Note: the PDK is modified. The flow below ran on IHP SG13G2 with a modified .lib file, in which the cells' delays, pin capacitances and power were randomly rescaled. The results are therefore not those of the original IHP SG13G2. The other PDK files (.lef, .gds, wire RC) are unchanged.

<file path="src/rtl/fifo_uart_drain.sv">
// fifo_uart_drain: pops one word from the transmit FIFO whenever it is
// non-empty and drain is enabled, then serialises it onto a UART TX line
// as start bit, WIDTH data bits LSB first, optional even parity, stop bit.
module fifo_uart_drain #(
  parameter int WIDTH        = 8,
  parameter int CLKS_PER_BIT = 16,
  parameter int PARITY_EN    = 0
) (
  input  logic             clk,
  input  logic             rst_n,
  input  logic             en,
  input  logic             fifo_empty,
  input  logic [WIDTH-1:0] fifo_data,
  output logic             fifo_rd,
  output logic             tx,
  output logic             busy,
  output logic [15:0]      frames_sent
);

  localparam int IDX_W = (WIDTH > 1) ? $clog2(WIDTH) : 1;

  typedef enum logic [2:0] {
    S_IDLE,
    S_FETCH,
    S_LOAD,
    S_START,
    S_DATA,
    S_PARITY,
    S_STOP
  } state_t;

  state_t             r_state;
  logic [15:0]        r_baud;
  logic [IDX_W-1:0]   r_bit_idx;
  logic [WIDTH-1:0]   r_shift;
  logic               r_parity;
  logic               r_tx;
  logic               r_fifo_rd;
  logic               r_busy;
  logic [15:0]        r_frames_sent;

  logic               w_baud_done;
  logic               w_last_bit;
  logic [WIDTH-1:0]   w_shift_next;

  assign w_baud_done  = (r_baud == 16'(CLKS_PER_BIT - 1));
  assign w_last_bit   = (r_bit_idx == IDX_W'(WIDTH - 1));
  assign w_shift_next = r_shift >> 1;

  assign fifo_rd     = r_fifo_rd;
  assign tx          = r_tx;
  assign busy        = r_busy;
  assign frames_sent = r_frames_sent;

  // Frame sequencer; tx/busy/fifo_rd are registered and set on the
  // transition into the state they belong to, so they line up with it.
  always_ff @(posedge clk or negedge rst_n) begin
    if (!rst_n) begin
      r_state       <= S_IDLE;
      r_baud        <= '0;
      r_bit_idx     <= '0;
      r_shift       <= '0;
      r_parity      <= 1'b0;
      r_tx          <= 1'b1;
      r_fifo_rd     <= 1'b0;
      r_busy        <= 1'b0;
      r_frames_sent <= '0;
    end else begin
      r_fifo_rd <= 1'b0;
      case (r_state)
        S_IDLE: begin
          if (en && !fifo_empty) begin
            r_state   <= S_FETCH;
            r_fifo_rd <= 1'b1;
            r_busy    <= 1'b1;
            r_baud    <= '0;
          end
        end
        S_FETCH: begin
          r_state <= S_LOAD;
          r_baud  <= '0;
        end
        S_LOAD: begin
          r_shift  <= fifo_data;
          r_parity <= ^fifo_data;
          r_tx     <= 1'b0;
          r_state  <= S_START;
          r_baud   <= '0;
        end
        S_START: begin
          if (w_baud_done) begin
            r_baud    <= '0;
            r_bit_idx <= '0;
            r_tx      <= r_shift[0];
            r_state   <= S_DATA;
          end else begin
            r_baud <= r_baud + 16'd1;
          end
        end
        S_DATA: begin
          if (w_baud_done) begin
            r_baud  <= '0;
            r_shift <= w_shift_next;
            if (w_last_bit) begin
              r_bit_idx <= '0;
              if (PARITY_EN != 0) begin
                r_state <= S_PARITY;
                r_tx    <= r_parity;
              end else begin
                r_state <= S_STOP;
                r_tx    <= 1'b1;
              end
            end else begin
              r_bit_idx <= r_bit_idx + IDX_W'(1);
              r_tx      <= w_shift_next[0];
            end
          end else begin
            r_baud <= r_baud + 16'd1;
          end
        end
        S_PARITY: begin
          if (w_baud_done) begin
            r_baud  <= '0;
            r_tx    <= 1'b1;
            r_state <= S_STOP;
          end else begin
            r_baud <= r_baud + 16'd1;
          end
        end
        S_STOP: begin
          if (w_baud_done) begin
            r_baud        <= '0;
            r_busy        <= 1'b0;
            r_frames_sent <= r_frames_sent + 16'd1;
            r_state       <= S_IDLE;
          end else begin
            r_baud <= r_baud + 16'd1;
          end
        end
        default: begin
          r_state <= S_IDLE;
          r_tx    <= 1'b1;
          r_busy  <= 1'b0;
          r_baud  <= '0;
        end
      endcase
    end
  end

endmodule

</file>
<file path="config.mk">
export PLATFORM = ihp-sg13g2
export DESIGN_NAME = fifo_uart_drain
export DESIGN_NICKNAME = d
export VERILOG_FILES = /design/src/rtl/fifo_uart_drain.sv
export SDC_FILE = /design/constraint.sdc
export NUM_CORES = 1
export LEC_CHECK = 0
export BUFFER_PORTS_ARGS = -buffer_cell sg13g2_buf_2
export CORE_MARGIN = 17
export CORE_UTILIZATION = 50
export DETAILED_ROUTE_END_ITERATION = 6
export LIB_FILES = /design/modified/sg13g2_stdcell_typ_1p20V_25C.lib
export PLACE_DENSITY = 0.73
export SYNTH_ARGS = -nofsm -noshare
export SYNTH_HDL_FRONTEND = slang
export SYNTH_SLANG_ARGS = --single-unit
</file>
<file path="constraint.sdc">
create_clock -name clk -period 1.8 [get_ports clk]
set_input_delay 0.18 -clock clk [delete_from_list [all_inputs] [get_ports clk]]
set_output_delay 0.18 -clock clk [all_outputs]
set_load 0.01 [all_outputs]
</file>
<file path="ihp-sg13g2_excerpts/config.mk">
# From ihp-sg13g2/config.mk (excerpt)
# A value set with ?= is a default, which the design's own settings replace.
export DONT_USE_CELLS += \
sg13g2_lgcp_1 \
sg13g2_sighold \
sg13g2_slgcp_1 \
sg13g2_dfrbp_2
export IO_PLACER_V ?= Metal2
export IO_PLACER_H ?= Metal3
export CORE_MARGIN ?= 17.5
export PLACE_DENSITY ?= 0.65
export MIN_ROUTING_LAYER    ?= Metal2
export MAX_ROUTING_LAYER    ?= Metal5
</file>
<file path="ihp-sg13g2_excerpts/tech.lef">
# From ihp-sg13g2/lef/sg13g2_tech.lef (excerpt)
LAYER Metal2
  TYPE ROUTING ;
  DIRECTION VERTICAL ;
  PITCH 0.48 ;
  WIDTH 0.20 ;
END Metal2
LAYER Metal3
  TYPE ROUTING ;
  DIRECTION HORIZONTAL ;
  PITCH 0.42 ;
  WIDTH 0.20 ;
END Metal3
LAYER Metal4
  TYPE ROUTING ;
  DIRECTION VERTICAL ;
  PITCH 0.48 ;
  WIDTH 0.20 ;
END Metal4
LAYER Metal5
  TYPE ROUTING ;
  DIRECTION HORIZONTAL ;
  PITCH 0.42 ;
  WIDTH 0.20 ;
END Metal5
# From ihp-sg13g2/lef/sg13g2_stdcell.lef (excerpt)
SITE CoreSite
  CLASS CORE ;
  SIZE 0.48 BY 3.78 ;
END CoreSite
</file>
<file path="ihp-sg13g2_excerpts/setRC.tcl">
# From ihp-sg13g2/setRC.tcl (excerpt)
# kohm/um and pF/um, for estimates until the routed wires are extracted.
set_layer_rc -layer Metal2 -resistance 2.53519E-03 -capacitance 1.69121E-04
set_layer_rc -layer Metal3 -resistance 1.54329E-03 -capacitance 1.82832E-04
set_layer_rc -layer Metal4 -resistance 6.31424E-04 -capacitance 1.66454E-04
set_layer_rc -layer Metal5 -resistance 6.84051E-04 -capacitance 8.57431E-05
set_wire_rc -signal -resistance 2.07259E-03 -capacitance 1.73072E-04
set_wire_rc -clock -resistance 2.48603E-03 -capacitance 1.44812E-04
</file>
<file path="ihp-sg13g2_excerpts/modified/cells.lib">
/* modified .lib (not the original values) */
/* An excerpt, not the whole library; the values are the modified ones that the flow read. It holds,
   for a selection of cell families, the type with the most total area after synthesis of run 1. It
   also covers part of the worst setup path after synthesis of run 1. Delay tables are given for
   some arcs of that path, cut to the rows and columns near its slews and loads. Of an arc's
   conditions, only those that set its delay on the path are kept. Further tables are examples, with
   their first few index points only. Everything else is left out. */
/* /design/modified/sg13g2_stdcell_typ_1p20V_25C.lib (modified) */
library (sg13g2_stdcell_typ_1p20V_25C) {
  delay_model : table_lookup;
  capacitive_load_unit (1,pf);
  leakage_power_unit : "1pW";
  time_unit : "1ns";
  voltage_unit : "1V";
  nom_voltage : 1.2;
  power_lut_template (POWER_7x7ds1) {
    variable_1 : input_transition_time;
    variable_2 : total_output_net_capacitance;
  }
  lu_table_template (TIMING_DELAY_7x7ds1) {
    variable_1 : input_net_transition;
    variable_2 : total_output_net_capacitance;
  }
  power_lut_template (passive_POWER_7x1ds1) {
    variable_1 : input_transition_time;
  }
  cell (sg13g2_a22oi_1) {
    area : 10.8486;
    cell_leakage_power : 140.254;
    pin (Y) {
      direction : "output";
      function : "!((A1*A2)+(B1*B2))";
      timing () {
        related_pin : "A1";
        timing_sense : negative_unate;
        timing_type : combinational;
        cell_rise (TIMING_DELAY_7x7ds1) {
          index_1 ("0.0186, 0.0966, 0.174");
          index_2 ("0.001, 0.0234");
          values ( \
            "0.0313637, 0.107619", \
            "0.0475762, 0.126936", \
            "0.0572173, 0.143016" \
          );
        }
      }
    }
    pin (A1) {
      direction : "input";
      capacitance : 0.00238978;
      rise_capacitance : 0.00237204;
      fall_capacitance : 0.00240752;
    }
    pin (A2) {
      direction : "input";
      capacitance : 0.00238368;
      rise_capacitance : 0.00242324;
      fall_capacitance : 0.00234413;
    }
    pin (B1) {
      direction : "input";
      capacitance : 0.00233916;
      rise_capacitance : 0.00244479;
      fall_capacitance : 0.00223354;
    }
    pin (B2) {
      direction : "input";
      capacitance : 0.00232185;
      rise_capacitance : 0.00237067;
      fall_capacitance : 0.00227304;
    }
  }
  cell (sg13g2_and2_1) {
    area : 9.072;
    cell_leakage_power : 97.7031;
    pin (X) {
      direction : "output";
      function : "(A*B)";
      timing () {
        related_pin : "A";
        timing_sense : positive_unate;
        timing_type : combinational;
        cell_rise (TIMING_DELAY_7x7ds1) {
          index_1 ("0.0186, 0.0966, 0.174");
          index_2 ("0.001, 0.0234");
          values ( \
            "0.0556899, 0.113469", \
            "0.0827292, 0.141326", \
            "0.100473, 0.159764" \
          );
        }
      }
    }
    pin (A) {
      direction : "input";
      capacitance : 0.00254256;
      rise_capacitance : 0.00254437;
      fall_capacitance : 0.00254074;
    }
    pin (B) {
      direction : "input";
      capacitance : 0.00253612;
      rise_capacitance : 0.0025895;
      fall_capacitance : 0.00248274;
    }
  }
  cell (sg13g2_buf_1) {
    area : 7.2576;
    cell_leakage_power : 80.5314;
    pin (X) {
      direction : "output";
      function : "A";
      timing () {
        related_pin : "A";
        timing_sense : positive_unate;
        timing_type : combinational;
        cell_rise (TIMING_DELAY_7x7ds1) {
          index_1 ("0.0186, 0.0966, 0.174");
          index_2 ("0.001, 0.0234, 0.039");
          values ( \
            "0.0402577, 0.0934052, 0.128702", \
            "0.0672092, 0.120875, 0.156229", \
            "0.0840683, 0.138331, 0.173618" \
          );
        }
      }
    }
    pin (A) {
      direction : "input";
      capacitance : 0.00199178;
      rise_capacitance : 0.0020176;
      fall_capacitance : 0.00196596;
    }
  }
  cell (sg13g2_dfrbpq_1) {
    area : 48.9888;
    cell_leakage_power : 439.044;
    pin (Q) {
      direction : "output";
      function : "IQ";
      timing () {
        related_pin : "CLK";
        timing_sense : non_unate;
        timing_type : rising_edge;
        cell_fall (TIMING_DELAY_7x7ds1) {
          index_1 ("0.0186, 0.0966");
          index_2 ("0.001, 0.0234");
          values ( \
            "0.0910282, 0.12338", \
            "0.113217, 0.145643" \
          );
        }
      }
    }
    pin (CLK) {
      direction : "input";
      capacitance : 0.00238192;
      rise_capacitance : 0.00255364;
      fall_capacitance : 0.00218159;
      internal_power () {
        rise_power (passive_POWER_7x1ds1) {
          index_1 ("0.0186, 0.0966");
          values ( \
            "0.0108259, 0.0104473" \
          );
        }
      }
    }
    pin (D) {
      direction : "input";
      capacitance : 0.00122087;
      rise_capacitance : 0.0012122;
      fall_capacitance : 0.00122956;
    }
    pin (RESET_B) {
      direction : "input";
      capacitance : 0.00437453;
      rise_capacitance : 0.00438307;
      fall_capacitance : 0.00436741;
    }
    ff (IQ,IQN) {
      clear : "RESET_B'";
      clocked_on : "CLK";
      next_state : "D";
    }
  }
  cell (sg13g2_inv_1) {
    area : 5.4432;
    cell_leakage_power : 80.6441;
    pin (Y) {
      direction : "output";
      function : "!(A)";
      timing () {
        related_pin : "A";
        timing_sense : negative_unate;
        timing_type : combinational;
        cell_rise (TIMING_DELAY_7x7ds1) {
          index_1 ("0.0186, 0.0966");
          index_2 ("0.001, 0.0234");
          values ( \
            "0.0141896, 0.0585789", \
            "0.027485, 0.0878915" \
          );
        }
      }
    }
    pin (A) {
      direction : "input";
      capacitance : 0.0029248;
      rise_capacitance : 0.00297758;
      fall_capacitance : 0.00287202;
    }
  }
  cell (sg13g2_mux2_1) {
    area : 18.144;
    cell_leakage_power : 266.046;
    pin (X) {
      direction : "output";
      function : "(!S*A0)+(S*A1)";
      timing () {
        related_pin : "A0";
        timing_sense : positive_unate;
        timing_type : combinational;
        cell_rise (TIMING_DELAY_7x7ds1) {
          index_1 ("0.0186, 0.0966");
          index_2 ("0.001, 0.0234");
          values ( \
            "0.0637652, 0.120764", \
            "0.0924288, 0.149696" \
          );
        }
      }
    }
    pin (A0) {
      direction : "input";
      capacitance : 0.0020298;
      rise_capacitance : 0.0020608;
      fall_capacitance : 0.0019988;
    }
    pin (A1) {
      direction : "input";
      capacitance : 0.00210577;
      rise_capacitance : 0.00213664;
      fall_capacitance : 0.00207489;
    }
    pin (S) {
      direction : "input";
      capacitance : 0.00368673;
      rise_capacitance : 0.00372051;
      fall_capacitance : 0.00365294;
    }
  }
  cell (sg13g2_nand2_1) {
    area : 7.2576;
    cell_leakage_power : 82.8705;
    pin (Y) {
      direction : "output";
      function : "!(A*B)";
      internal_power () {
        related_pin : "B";
        rise_power (POWER_7x7ds1) {
          index_1 ("0.0186, 0.0966");
          index_2 ("0.001, 0.0234");
          values ( \
            "0.0015537, 0.00167122", \
            "0.00143219, 0.00156279" \
          );
        }
      }
    }
    pin (A) {
      direction : "input";
      capacitance : 0.00193357;
      rise_capacitance : 0.00196152;
      fall_capacitance : 0.00190563;
    }
    pin (B) {
      direction : "input";
      capacitance : 0.00199534;
      rise_capacitance : 0.00207434;
      fall_capacitance : 0.00191633;
    }
  }
  cell (sg13g2_nand4_1) {
    area : 10.8864;
    pin (Y) {
      direction : "output";
      function : "!(A*B*C*D)";
      timing () {
        related_pin : "B";
        timing_sense : negative_unate;
        timing_type : combinational;
        cell_fall (TIMING_DELAY_7x7ds1) {
          index_1 ("0.174, 0.3294");
          index_2 ("0.001, 0.0234, 0.039");
          values ( \
            "0.103982, 0.280436, 0.39189", \
            "0.127951, 0.330145, 0.446252" \
          );
        }
      }
    }
    pin (A) {
      direction : "input";
      capacitance : 0.00192359;
      rise_capacitance : 0.00194465;
      fall_capacitance : 0.00190252;
    }
    pin (B) {
      direction : "input";
      capacitance : 0.00201693;
      rise_capacitance : 0.00208168;
      fall_capacitance : 0.00195217;
    }
    pin (C) {
      direction : "input";
      capacitance : 0.00202948;
      rise_capacitance : 0.00210274;
      fall_capacitance : 0.00195621;
    }
    pin (D) {
      direction : "input";
      capacitance : 0.00200956;
      rise_capacitance : 0.00209125;
      fall_capacitance : 0.00192787;
    }
  }
  cell (sg13g2_nor2_1) {
    area : 7.2576;
    cell_leakage_power : 61.3634;
    pin (Y) {
      direction : "output";
      function : "!(A+B)";
    }
    pin (A) {
      direction : "input";
      capacitance : 0.00206766;
      rise_capacitance : 0.00204828;
      fall_capacitance : 0.00208704;
    }
    pin (B) {
      direction : "input";
      capacitance : 0.00198496;
      rise_capacitance : 0.00203508;
      fall_capacitance : 0.00193483;
    }
  }
  cell (sg13g2_nor4_2) {
    area : 21.7728;
    pin (Y) {
      direction : "output";
      function : "!(A+B+C+D)";
      timing () {
        related_pin : "D";
        timing_sense : negative_unate;
        timing_type : combinational;
        cell_rise (TIMING_DELAY_7x7ds1) {
          index_1 ("0.0186, 0.0966");
          index_2 ("0.001, 0.0468");
          values ( \
            "0.0597753, 0.326317", \
            "0.0830757, 0.35091" \
          );
        }
      }
    }
    pin (A) {
      direction : "input";
      capacitance : 0.00391604;
      rise_capacitance : 0.0038708;
      fall_capacitance : 0.00396127;
    }
    pin (B) {
      direction : "input";
      capacitance : 0.00388767;
      rise_capacitance : 0.00387587;
      fall_capacitance : 0.00389946;
    }
    pin (C) {
      direction : "input";
      capacitance : 0.003857;
      rise_capacitance : 0.0038761;
      fall_capacitance : 0.0038379;
    }
    pin (D) {
      direction : "input";
      capacitance : 0.0037631;
      rise_capacitance : 0.0038887;
      fall_capacitance : 0.0036375;
    }
  }
  cell (sg13g2_o21ai_1) {
    area : 9.072;
    cell_leakage_power : 191.226;
    pin (Y) {
      direction : "output";
      function : "!((A1+A2)*B1)";
      timing () {
        related_pin : "A1";
        timing_sense : negative_unate;
        timing_type : combinational;
        cell_rise (TIMING_DELAY_7x7ds1) {
          index_1 ("0.0186, 0.0966, 0.174");
          index_2 ("0.001, 0.0234");
          values ( \
            "0.0554784, 0.18561", \
            "0.0791391, 0.212507", \
            "0.0945237, 0.235525" \
          );
        }
      }
    }
    pin (A1) {
      direction : "input";
      capacitance : 0.00306811;
      rise_capacitance : 0.0031524;
      fall_capacitance : 0.00298382;
    }
    pin (A2) {
      direction : "input";
      capacitance : 0.00303995;
      rise_capacitance : 0.00321006;
      fall_capacitance : 0.00286983;
    }
    pin (B1) {
      direction : "input";
      capacitance : 0.00292076;
      rise_capacitance : 0.00300265;
      fall_capacitance : 0.00283887;
    }
  }
  cell (sg13g2_or4_1) {
    area : 14.5152;
    cell_leakage_power : 147.69;
    pin (X) {
      direction : "output";
      function : "(A+B+C+D)";
      timing () {
        related_pin : "A";
        timing_sense : positive_unate;
        timing_type : combinational;
        cell_fall (TIMING_DELAY_7x7ds1) {
          index_1 ("0.0186, 0.0966, 0.174");
          index_2 ("0.001, 0.0234");
          values ( \
            "0.14906, 0.218634", \
            "0.170008, 0.239565", \
            "0.185119, 0.255177" \
          );
        }
      }
    }
    pin (A) {
      direction : "input";
      capacitance : 0.00201852;
      rise_capacitance : 0.0020288;
      fall_capacitance : 0.00200825;
    }
    pin (B) {
      direction : "input";
      capacitance : 0.00194778;
      rise_capacitance : 0.00197516;
      fall_capacitance : 0.00192041;
    }
    pin (C) {
      direction : "input";
      capacitance : 0.00192222;
      rise_capacitance : 0.00196199;
      fall_capacitance : 0.00188247;
    }
    pin (D) {
      direction : "input";
      capacitance : 0.00185819;
      rise_capacitance : 0.00193952;
      fall_capacitance : 0.00177685;
    }
  }
  cell (sg13g2_xor2_1) {
    area : 14.5152;
    cell_leakage_power : 173.728;
    pin (X) {
      direction : "output";
      function : "(A^B)";
      timing () {
        related_pin : "B";
        timing_sense : positive_unate;
        timing_type : combinational;
        when : "!A";
        cell_rise (TIMING_DELAY_7x7ds1) {
          index_1 ("0.0186, 0.0966");
          index_2 ("0.001, 0.0234, 0.039");
          values ( \
            "0.0800989, 0.217581, 0.312672", \
            "0.113608, 0.253415, 0.349311" \
          );
        }
      }
      internal_power () {
        related_pin : "B";
        rise_power (POWER_7x7ds1) {
          index_1 ("0.0186, 0.0966");
          index_2 ("0.001, 0.0234");
          values ( \
            "0.00653096, 0.00614614", \
            "0.00589048, 0.00583946" \
          );
        }
      }
    }
    pin (A) {
      direction : "input";
      capacitance : 0.00545801;
      rise_capacitance : 0.00552297;
      fall_capacitance : 0.00539304;
    }
    pin (B) {
      direction : "input";
      capacitance : 0.00487883;
      rise_capacitance : 0.00495593;
      fall_capacitance : 0.00480173;
    }
  }
}
</file>
(results with the modified .lib)
Yosys cells after proc, flatten, opt, wreduce, memory -nomap -nowiden
Index checks and enable logic that the tools add are counted.
W data, S select, Z words.
{"block": "totals", "reg_bits": 49, "inputBits": 12, "out_inout_bits": 19, "elab_cells": 66}
{"block": "classes", "addsub": 3, "n_eq_ne": 14, "mux": 25, "n_bitwise": 2, "reduce_logical": 14}
{"cell": "$add A16 B1 Y16 const B", "n": 2}
{"cell": "$mux W16", "n": 2}
{"cell": "$pmux W16 S2", "n": 1}
{"cell": "$mux W3", "n": 8}
{"cell": "$pmux W3 S7", "n": 1}
{"cell": "$eq A16 B4 Y1 const B", "n": 1}
{"cell": "$pmux W8 S2", "n": 1}
{"cell": "$eq A3 B3 Y1 const B", "n": 4}
{"cell": "$ne A2 B2 Y1 const B", "n": 6}
{"cell": "$mux W1", "n": 8}
{"cell": "$mux W8", "n": 1}
{"cell": "$eq A3 B2 Y1 const B", "n": 2}
{"cell": "$pmux W3 S2", "n": 1}
{"cell": "$reduce_and A3 Y1", "n": 2}
{"cell": "$reduce_and A6 Y1", "n": 1}
{"cell": "$pmux W1 S5", "n": 1}
{"cell": "$reduce_or A5 Y1", "n": 1}
{"cell": "$reduce_and A2 Y1", "n": 2}
{"cell": "$reduce_and A4 Y1", "n": 1}
{"cell": "$reduce_bool A2 Y1", "n": 2}
{"cell": "$reduce_or A4 Y1", "n": 1}
{"cell": "$add A3 B1 Y3 const B", "n": 1}
{"cell": "$eq A3 B1 Y1 const B", "n": 1}
{"cell": "$logic_not A3 Y1", "n": 1}
{"cell": "5 further kinds", "n": 6}

Longest topological paths before layout
Gate-level depths: netlist of run 1.
{"block": "logic_depth", "ltp_word": 4, "depth_mapped": 8, "mapped_depth_nobuf": 5}

Least setup slack after synthesis of run 1
OpenSTA, ideal clock, no wires.
{"block": "synth_path", "path_type": "reg2reg", "startpoint": "reg r_baud[5]", "endpoint": "reg r_frames_sent[7] (netlist: frames_sent[7])", "setup_ns": 0.073, "arrival_time_ns": 0.871, "required_time_ns": 1.727, "path_slack_ns": 0.856, "stages_incl_launch_ff": 6, "path_buffers": 0, "synth_period_minus_slack_ns": 0.944, "cell_sequence": "dfrbpq_1 -> or4_1 -> nor4_2 -> nand4_1 -> nor3_2 -> xor2_1"}
{"block": "synth_via", "elab_chain_cells": 2}
{"element": "from (decl)", "line": "33", "rtl": "logic [15:0] r_baud;"}
{"element": "from (signal assigned)", "line": "97", "rtl": "r_baud <= r_baud + 16'd1;"}
{"element": "from (signal assigned)", "line": "118", "rtl": "r_baud <= r_baud + 16'd1;"}
{"element": "from (signal assigned)", "line": "127", "rtl": "r_baud <= r_baud + 16'd1;"}
{"element": "$eq A16 B4 Y1", "line": "46", "rtl": "assign w_baud_done = (r_baud == 16'(CLKS_PER_BIT - 1));"}
{"element": "$reduce_and A2 Y1 (no source line)"}
{"element": "to (signal assigned)", "line": "134", "rtl": "r_frames_sent <= r_frames_sent + 16'd1;"}
{"element": "to (decl)", "line": "40", "rtl": "logic [15:0] r_frames_sent;"}
Every way passes these cells.
A chain may end at the register's enable or synchronous reset.

Worst setup path after layout of run 1
{"block": "layout_path", "startpoint": "reg r_baud[5]", "endpoint": "reg r_shift[6]"}
{"block": "layout_via", "elab_chain_cells": 3}
{"element": "$eq A16 B4 Y1", "line": "46"}
{"element": "$ne A2 B2 Y1 (no source line)"}
{"element": "$reduce_and A2 Y1 (no source line)"}
{"element": "to (signal assigned)", "line": "84", "rtl": "r_shift <= fifo_data;"}
{"element": "to (signal assigned)", "line": "103", "rtl": "r_shift <= w_shift_next;"}
{"element": "to (decl)", "line": "35", "rtl": "logic [WIDTH-1:0] r_shift;"}
Every way passes these cells.

Cells and area after synthesis of run 1, for the excerpt's cell types
{"cell_type": "dfrbpq_1", "n": 49, "area_um2": 2400.5}
{"cell_type": "xor2_1", "n": 18, "area_um2": 261.3}
{"cell_type": "nand2_1", "n": 29, "area_um2": 210.5}
{"cell_type": "a22oi_1", "n": 17, "area_um2": 184.4}
{"cell_type": "nand4_1", "n": 16, "area_um2": 174.2}
{"cell_type": "o21ai_1", "n": 18, "area_um2": 163.3}
{"cell_type": "nor2_1", "n": 21, "area_um2": 152.4}
{"cell_type": "inv_1", "n": 17, "area_um2": 92.5}
{"cell_type": "and2_1", "n": 10, "area_um2": 90.7}
{"cell_type": "buf_1", "n": 11, "area_um2": 79.8}
{"cell_type": "nor4_2", "n": 3, "area_um2": 65.3}
{"cell_type": "or4_1", "n": 4, "area_um2": 58.1}
{"cell_type": "mux2_1", "n": 2, "area_um2": 36.3}
{"cell_type": "other types (15)", "n": 73, "area_um2": 818.3}
{"cell_type": "total", "n": 288, "area_um2": 4787.6}

Slew, load and delay along the worst setup path after synthesis of run 1
OpenSTA, ideal clock, no wires.
{"block": "synth_launch", "path_type": "reg2reg", "launch_clock_arrival_ns": 0.0000}
{"cell_type": "dfrbpq_1", "pins": "CLK to Q", "edges": "rise to fall", "input_transition_ns": 0.0000, "output_load_pF": 0.0129, "cell_delay_ns": 0.1029, "out_arrival_ns": 0.1029}
{"cell_type": "or4_1", "pins": "A to X", "edges": "fall to fall", "input_transition_ns": 0.0286, "output_load_pF": 0.0094, "cell_delay_ns": 0.1780, "out_arrival_ns": 0.2808}
{"cell_type": "nor4_2", "pins": "D to Y", "edges": "fall to rise", "input_transition_ns": 0.0501, "output_load_pF": 0.0172, "cell_delay_ns": 0.1635, "out_arrival_ns": 0.4443}
{"cell_type": "nand4_1", "pins": "B to Y", "edges": "rise to fall", "input_transition_ns": 0.1964, "output_load_pF": 0.0143, "cell_delay_ns": 0.2143, "out_arrival_ns": 0.6587}
{"cell_type": "nor3_2", "pins": "C to Y", "edges": "fall to rise", "input_transition_ns": 0.1832, "output_load_pF": 0.0050, "cell_delay_ns": 0.1008, "out_arrival_ns": 0.7595}
{"cell_type": "xor2_1", "pins": "B to X", "edges": "rise to rise", "input_transition_ns": 0.0887, "output_load_pF": 0.0012, "cell_delay_ns": 0.1115, "out_arrival_ns": 0.8710}
{"block": "synth_path_end", "arrival_time_ns": 0.8710, "required_time_ns": 1.7272, "path_slack_ns": 0.8562}

(results with the modified .lib)
==> results of run 1 <==
power groups by stage:
stage,sequential (mW),clock (mW),combinational [mW]
6_report,1.43,0.390,0.0325
5_1_grt,1.43,0.446,0.0370
4_1_cts,1.43,0.403,0.0331
3_5_place_dp,1.45,0,0.0323
3_3_place_gp,1.45,0,0.0317
2_1_floorplan,1.45,0,0.0108
layout make-up:
| type | instances | area, µm² |
|---|---|---|
| clock buffer | 16 | 194 |
| inverter | 17 | 92.5 |
| multi-input combinational | 210 | 2210 |
| fill | 504 | 3900 |
| timing repair buffer | 50 | 417 |
| sequential | 49 | 2400 |
path summary, 6_finish.rpt:
| path | slack (ns) | to | cells after the start |
|---|---|---|---|
| max | 0.61 | r_shift[6] | 5 |
| min | 0.15 | r_bit_idx[0] | 1 |
| max reg2reg | 0.61 | r_shift[6] | 5 |
| min reg2reg | 0.16 | busy | 2 |
| max in group asynchronous | 1.16 | r_baud[8] | 4 |
| min in group clk | 0.16 | busy | 2 |
worst reg2reg max path: stages (launching register included):
cell and delay (ns):
dfrbpq_1 0.13, or4_1 0.20, nor4_2 0.21, nand4_1 0.39, mux2_1 0.17, nand2_1 0.03
sequential cells by signal (all words and copies together) (netlist names):
register / count
tx: 1
busy: 1
r_state: 3
frames_sent: 16
r_shift: 8
fifo_rd: 1
r_baud: 16
r_bit_idx: 3
per-stage QoR:
stage                     hold WS (ns)  instances  setup WS (ns)  util [%]
after detailed placement         0.161        326          0.603      55.6
after floorplan                  0.165        288          0.856         -
after CTS                        0.147        342          0.614      57.7
after global placement           0.159        326          0.641      55.6
final                            0.154        342          0.606      57.7
after global routing             0.143        342          0.457      57.7
kinds of logic after synthesis:
logic type / count (synthesis) / share of synthesized area [%]
AOI/OAI and AO/OA: 45 / 9.42
and+or+nand+nor: 133 / 26.8
DFF: 49 / 50.1
buffers and inverters: 29 / 3.79
xor gates and xnor gates: 30 / 9.10
muxes: 2 / 0.758
metal layers:
metal	global-route usage (%)	wire length, µm
Metal2	16.4	4130
Metal3	10.8	3630
Metal4	0.162	211
Metal5	0	0
cells in the final DEF (no fill, tap or decap), types with 3 or more instances in the layout:
master,count
buf_4,9
and2_1,10
o21ai_1,18
nor2b_1,5
and3_1,5
dfrbpq_1,49
a21oi_1,7
nor2_1,21
nand2_1,29
nor4_1,5
xnor2_1,12
buf_1,20
xor2_1,18
nand4_1,16
buf_2,37
nand3_1,21
a22oi_1,17
and4_1,6
or4_1,4
nor4_2,3
inv_1,17
==> impl_metrics.yaml, run 1 <==
outcome:
  status: "finished clean"
power:
  power_frac_comb_pct: 1.8
  p_sw_share_pct: 13.2
  p_switching_mw: 0.246
  seq_power_share_pct: 77.3
  p_leak_nw: 232
  finalPower_mw: 1.86
  irDropWorstVdd_mv: 2.98
  power_density_nw_per_um2: 349
  p_int_mw: 1.61
  p_clk_share_pct: 21.0
synthesis:
  synth_commonest_cells: "49 x dfrbpq_1, 29 x nand2_1, 21 x nand3_1, 21 x nor2_1"
  synth_cell_type_count: 28
  synth-seq-cells: 49
  synth_flop_cell: "dfrbpq_1"
  synth_seq_area_share_pct: 50.1
  yosys_warnings: 1
  netlist.area_leader.share_pct: 50.1
  syn_area_um2: 4790
  synth.most_common_cell: "dfrbpq_1"
  syn_inst: 288
  synth_area_leaders: "dfrbpq_1 50%, xor2_1 5.5%, nand2_1 4.4%, nand3_1 4.0%, a22oi_1 3.9%"
  yosys.area.top_type: "dfrbpq_1"
  mappedNetlistNets: 300
  avgSynthCellArea_um2: 16.6
timing:
  setup_violations: 0
  rsz0062_at_grt: "no"
  fin_crit_sh_pct: 66.3
  fmax_mhz: 838
  skew_ns: 0.00529
  maxSlewViolCount: 0
  period_needed_ns: 1.19
  finalSetupTns_ns: 0
  drv_fanout: 0
  worst_slew_pin_slew_ns: 0.418
  slew_headroom_pct: 83.3
  hold_viol: 0
setup_path:
  setup.worst_path.class: "reg2reg"
  cp-start-kind: "register"
  crit_path_end_kind: "register"
  crit_path_cell_trace: "or4_1 > nor4_2 > nand4_1 > mux2_1 > nand2_1"
  setup.worst_path.start: "r_baud[5]"
  crit_path_top_delay_cell: "nand4_1"
  crit_arrival_ns: 1.30
  crit_required_ns: 1.91
  critPathMaxFanout: 8
  crit_buf_inv: 0
  crit_family: "simple AND/OR/NAND/NOR gates"
  max_stage_delay_ns: 0.39
  reg2reg_from: "r_baud[5]"
cells_and_area:
  drive_gt1_share_pct: 15.2
  final_nets: 349
  num_antenna_cells: 0
  syn2layout_area_growth_pct: 10.9
  fin_area_um2: 5310
clock_network:
  cts_setup_buffers: 0
  cts-root-buf: "buf_4"
  holdBufCountCts: 0
  cts_tree: "built"
  post_cts_resized: 0
  htree_levels: 3
  cts_buffers: 9
  clk_latency_ns: 0.18
  clock_sinks: 49
  path_clk_slew_ns: 0.04
  clock_path_buffers: 2
detailed_routing:
  num_vias: 2149
  ant_nets: 0
  avgViaCountPerCell: 6.28
  dr.first_iter.drc_count: 145
  wirelength_mm: 7.97
  drc: 0
  routedWlPerCell_um: 23.3
  dr.pass1.iters: 4
global_route:
  grt_pass1_vias: 2123
  grt_first_pass_wirelength_mm: 13.1
  overflow: 0
  grt_util_all_layers_pct: 6.67
  antenna_found_initial: 0
  grt_max_degree: 9
placement:
  gp_congestion: 0.472
  placed_cell_area_um2: 5120
  hpwl_mm: 5.94
  numPortBuffers: 30
floorplanning:
  ios: 31
  num_rows: 25
  core-area_um2: 9210
  start_util_pct: 52.0
  num_tap_cells: 0
  die-area_um2: 17400
  die_width_um: 132
  die_h_um: 132
job:
  cap_violations: 0
min_path:
  hp-class: "in2async"
(Power assumes the default switching activity.)
==> run 2, diff against run 1 <==
- clock period: 1.8 -> 1.2 ns (I/O delays scaled with it)
(results with the modified .lib)
==> run 2 against run 1 <==
  * Global-route usage up 0.16 points
  * Critical path depth unchanged
  * Worst setup slack worse by 0.50 ns
  * Sequential power up 50%
  * Critical endpoint is now frames_sent[15]
  * Flip-flop and latch count unchanged
==> impl_metrics.yaml, run 2 (same netlist as run 1, synthesis figures left out) <==
timing:
  drv_fanout: 0
  skew_ns: 0.00318
  period_needed_ns: 1.09
  maxSlewViolCount: 0
  fin_crit_sh_pct: 91.2
  fmax_mhz: 914
  setup_violations: 0
  timing.hold.ws_ns: 0.111
  rsz0062_at_grt: "no"
  hold_viol: 0
  finalSetupTns_ns: 0
  slew_headroom_pct: 87.3
  worst_slew_pin_slew_ns: 0.317
outcome:
  status: "finished clean"
detailed_routing:
  ant_nets: 0
  num_vias: 2222
  avgViaCountPerCell: 6.37
  wirelength_mm: 8.31
  wl_metal2_mm: 4.22
  dr_wl_metal4_um: 340
  dr.pass1.iters: 4
  wl_metal3_mm: 3.75
  routedWlPerCell_um: 23.8
  drc: 0
  dr.first_iter.drc_count: 146
clock_network:
  cts_setup_buffers: 0
  clock_sinks: 49
  post_cts_resized: 0
  clk_latency_ns: 0.18
  cts_tree: "built"
  cts-root-buf: "buf_4"
  clock_path_buffers: 2
  holdBufCountCts: 0
  htree_levels: 3
  path_clk_slew_ns: 0.04
  cts_buffers: 9
cells_and_area:
  drive_gt1_share_pct: 15.8
  num_antenna_cells: 0
  final_common_cell: "dfrbpq_1"
  final_nets: 356
  syn2layout_area_growth_pct: 12.2
  final_util_pct: 58.3
  final_cell_mix: "49 x dfrbpq_1, 39 x buf_2, 29 x nand2_1"
setup_path:
  crit_arrival_ns: 1.21
  setup.worst_path.class: "reg2reg"
  crit_path_top_delay_cell: "nor4_2"
  crit_path_end_kind: "register"
  critPathMaxFanout: 5
  max_stage_delay_ns: 0.22
  crit_path_cell_trace: "nor4_2 > nand4_1 > nor4_2 > nand4_1 > xnor2_1"
  cp-start-kind: "register"
  crit_required_ns: 1.31
  r2r_cells: 5
global_route:
  grt_max_degree: 9
  grt_pass1_vias: 2217
  grt_util_all_layers_pct: 6.83
  antenna_found_initial: 0
  grt_first_pass_wirelength_mm: 13.4
  overflow: 0
floorplanning:
  ios: 31
  core-area_um2: 9210
  num_tap_cells: 0
  die-area_um2: 17400
  die_width_um: 132
  die_h_um: 132
  num_rows: 25
  start_util_pct: 52.0
job:
  cap_violations: 0
placement:
  gp_congestion: 0.473
  hpwl_mm: 6.25
  numPortBuffers: 30
power:
  power_density_nw_per_um2: 519
  finalPower_mw: 2.79
  p_leak_nw: 235
  irDropWorstVdd_mv: 4.62
min_path:
  hp-class: "in2async"
==> run 2: worst max-delay path, delay by kind of cell, from the launching register on <==
kind | cells | cell delay [ns]
xor gates and xnor gates | 1 | 0.11
and+or+nand+nor | 4 | 0.80
DFF | 1 | 0.12
==> run 2: cell type report <==
cell class | instances | area [µm²]
Timing Repair Buffer | 57 | 479
Sequential cell | 49 | 2400
Fill cell | 470 | 3840
Clock buffer | 16 | 194
Inverter | 17 | 92.5
Multi-Input combinational cell | 210 | 2210
==> run 2: worst paths after layout <==
check                              from  slack, ns               to
setup / recovery              r_baud[6]       0.11  frames_sent[15]
hold / removal                    rst_n       0.11       r_baud[11]
setup reg to reg              r_baud[6]       0.11  frames_sent[15]
hold reg to reg                    busy       0.17             busy
max in group asynchronous         rst_n       0.77  frames_sent[12]
min in group clk           fifo_data[6]       0.11       r_shift[6]
==> run 2: power breakdown <==
part | switching [mW] | total [mW] | internal [mW]
combinational | 0.0314 | 0.0504 | 0.0190
clock | 0.339 | 0.591 | 0.252
sequential | 0.00570 | 2.15 | 2.14
total | 0.376 | 2.79 | 2.41
==> run 2: metal layers <==
| layer | track usage [%] | vias up | share of wire [%] |
|---|---|---|---|
| Metal2 | 17.2 | 991 | 51 |
| Metal5 | 0 | - | 0 |
| Metal3 | 10.8 | 58 | 45 |
| Metal4 | 0.0810 | 0 | 4.1 |
| Metal1 | - | 1173 | - |
==> run 2: through the flow <==
step | std cells | cell area (µm²) | setup WS [ns]
global route | 349 | 5370 | 0.0255
CTS | 349 | 5370 | 0.114
floorplan | 288 | 4790 | 0.256
detailed placement | 333 | 5180 | 0.138
global placement | 333 | 5180 | 0.167
finish | 349 | 5370 | 0.106
==> run 3, diff against run 2 <==
- CTS_BUF_LIST: default -> sg13g2_buf_8
(results with the modified .lib)
==> run 3 against run 2 <==
  * Non-clock buffer count stayed put
  * Cell count unchanged
  * Via count is 1.8% lower
  * Largest cell class unchanged
  * Largest power group unchanged
  * Highest routed layer unchanged
==> impl_metrics.yaml, run 3 (same netlist as run 1, synthesis figures left out) <==
power:
  p_sw_share_pct: 14.1
  p_int_mw: 2.54
  finalPower_mw: 2.96
  p_switching_mw: 0.416
  irDropWorstVdd_mv: 6.72
  power_density_nw_per_um2: 545
  p_clk_share_pct: 25.4
  p_leak_nw: 234
  power_frac_comb_pct: 1.7
  seq_power_share_pct: 72.9
floorplanning:
  core-area_um2: 9210
  num_rows: 25
  start_util_pct: 52.0
  num_tap_cells: 0
  die_width_um: 132
  die-area_um2: 17400
  ios: 31
  die_h_um: 132
cells_and_area:
  fin_cells: 349
  fillers: 469
  fin_area_um2: 5430
  syn2layout_area_growth_pct: 13.4
  num_antenna_cells: 0
  final_common_cell: "dfrbpq_1"
  drive_gt1_share_pct: 13.8
  final_cell_mix: "49 x dfrbpq_1, 32 x buf_2, 29 x nand2_1"
  final_nets: 356
global_route:
  grt_pass1_vias: 2207
  overflow: 0
  grt_util_all_layers_pct: 6.81
  antenna_found_initial: 0
  grt_first_pass_wirelength_mm: 13.3
  grt_max_degree: 9
job:
  cap_violations: 0
placement:
  hpwl_mm: 6.25
  placed_cell_area_um2: 5180
  numPortBuffers: 30
  gp_congestion: 0.473
  dp_cells: 333
setup_path:
  setup.worst_path.class: "reg2reg"
  critPathMaxFanout: 5
  crit_required_ns: 1.26
  cp-start-kind: "register"
  crit_arrival_ns: 1.13
  crit_path_end_kind: "register"
timing:
  fin_crit_sh_pct: 89.2
  setup_violations: 0
  worst_slew_pin_slew_ns: 0.327
  rsz0062_at_grt: "no"
  maxSlewViolCount: 0
  period_needed_ns: 1.07
  fmax_mhz: 935
  skew_ns: 0.00234
  slew_headroom_pct: 86.9
  hold_viol: 0
  drv_fanout: 0
  finalSetupTns_ns: 0
outcome:
  status: "finished clean"
detailed_routing:
  routedWlPerCell_um: 23.8
  ant_nets: 0
  wirelength_mm: 8.31
  avgViaCountPerCell: 6.25
  dr_wl_metal4_um: 254
  drc: 0
  wl_metal2_mm: 4.35
  num_vias: 2182
  dr.first_iter.drc_count: 160
  dr.pass1.iters: 4
  wl_metal3_mm: 3.70
clock_network:
  clock_sinks: 49
  holdBufCountCts: 0
  htree_levels: 3
  clk_latency_ns: 0.13
  path_clk_slew_ns: 0.02
  clock_path_buffers: 2
  cts_setup_buffers: 0
  post_cts_resized: 0
  cts-root-buf: "buf_8"
  cts_buffers: 9
  cts_tree: "built"
min_path:
  hp-class: "in2async"
run 3: path summary, 6_finish.rpt:
check,to,cells past startpoint,slack (ns),start
min in group clk,busy,2,0.16,busy
max reg2reg,frames_sent[15],5,0.13,r_baud[6]
min,r_baud[6],1,0.16,rst_n
max in group asynchronous,frames_sent[3],3,0.72,rst_n
min reg2reg,busy,2,0.16,busy
max,frames_sent[15],5,0.13,r_baud[6]
run 3: layer usage:
metal	GRT usage (%)	share of wire, %	up-vias
Metal3	10.5	45	47
Metal5	0	0	-
Metal2	17.6	52	965
Metal4	0	3.1	0
Metal1	-	-	1170
run 3: stage by stage:
stage / worst slack (ns) / hold WS [ns] / utilization (%)
after CTS: 0.136 / 0.151 / 59.0
after floorplan: 0.256 / 0.165 / -
final: 0.130 / 0.158 / 59.0
after global routing: 0.0406 / 0.157 / 59.0
after global placement: 0.167 / 0.161 / 56.2
after detailed placement: 0.138 / 0.160 / 56.2
run 3: cell type report:
class | instances | area (µm²) | area share, %
Timing Repair Buffer | 57 | 479 | 8.82
Clock inverter | 7 | 38.1 | 0.702
Clock buffer | 9 | 212 | 3.91
Sequential cell | 49 | 2400 | 44.2
Inverter | 17 | 92.5 | 1.70
Multi-Input combinational cell | 210 | 2210 | 40.6
run 3: worst max-delay path, cell delays in order, from the launching register on:
cell and delay (ns):
dfrbpq_1 0.12, nor4_2 0.19, nand4_1 0.21, nor4_2 0.22, nand4_1 0.16, xnor2_1 0.11
run 3: power by group through the flow:
stage / combinational, mW / clock [mW] / sequential, mW
2_1_floorplan: 0.0161 / 0 / 2.17
5_1_grt: 0.0576 / 0.839 / 2.16
3_3_place_gp: 0.0500 / 0 / 2.17
6_report: 0.0502 / 0.752 / 2.16
3_5_place_dp: 0.0505 / 0 / 2.17
4_1_cts: 0.0516 / 0.779 / 2.16
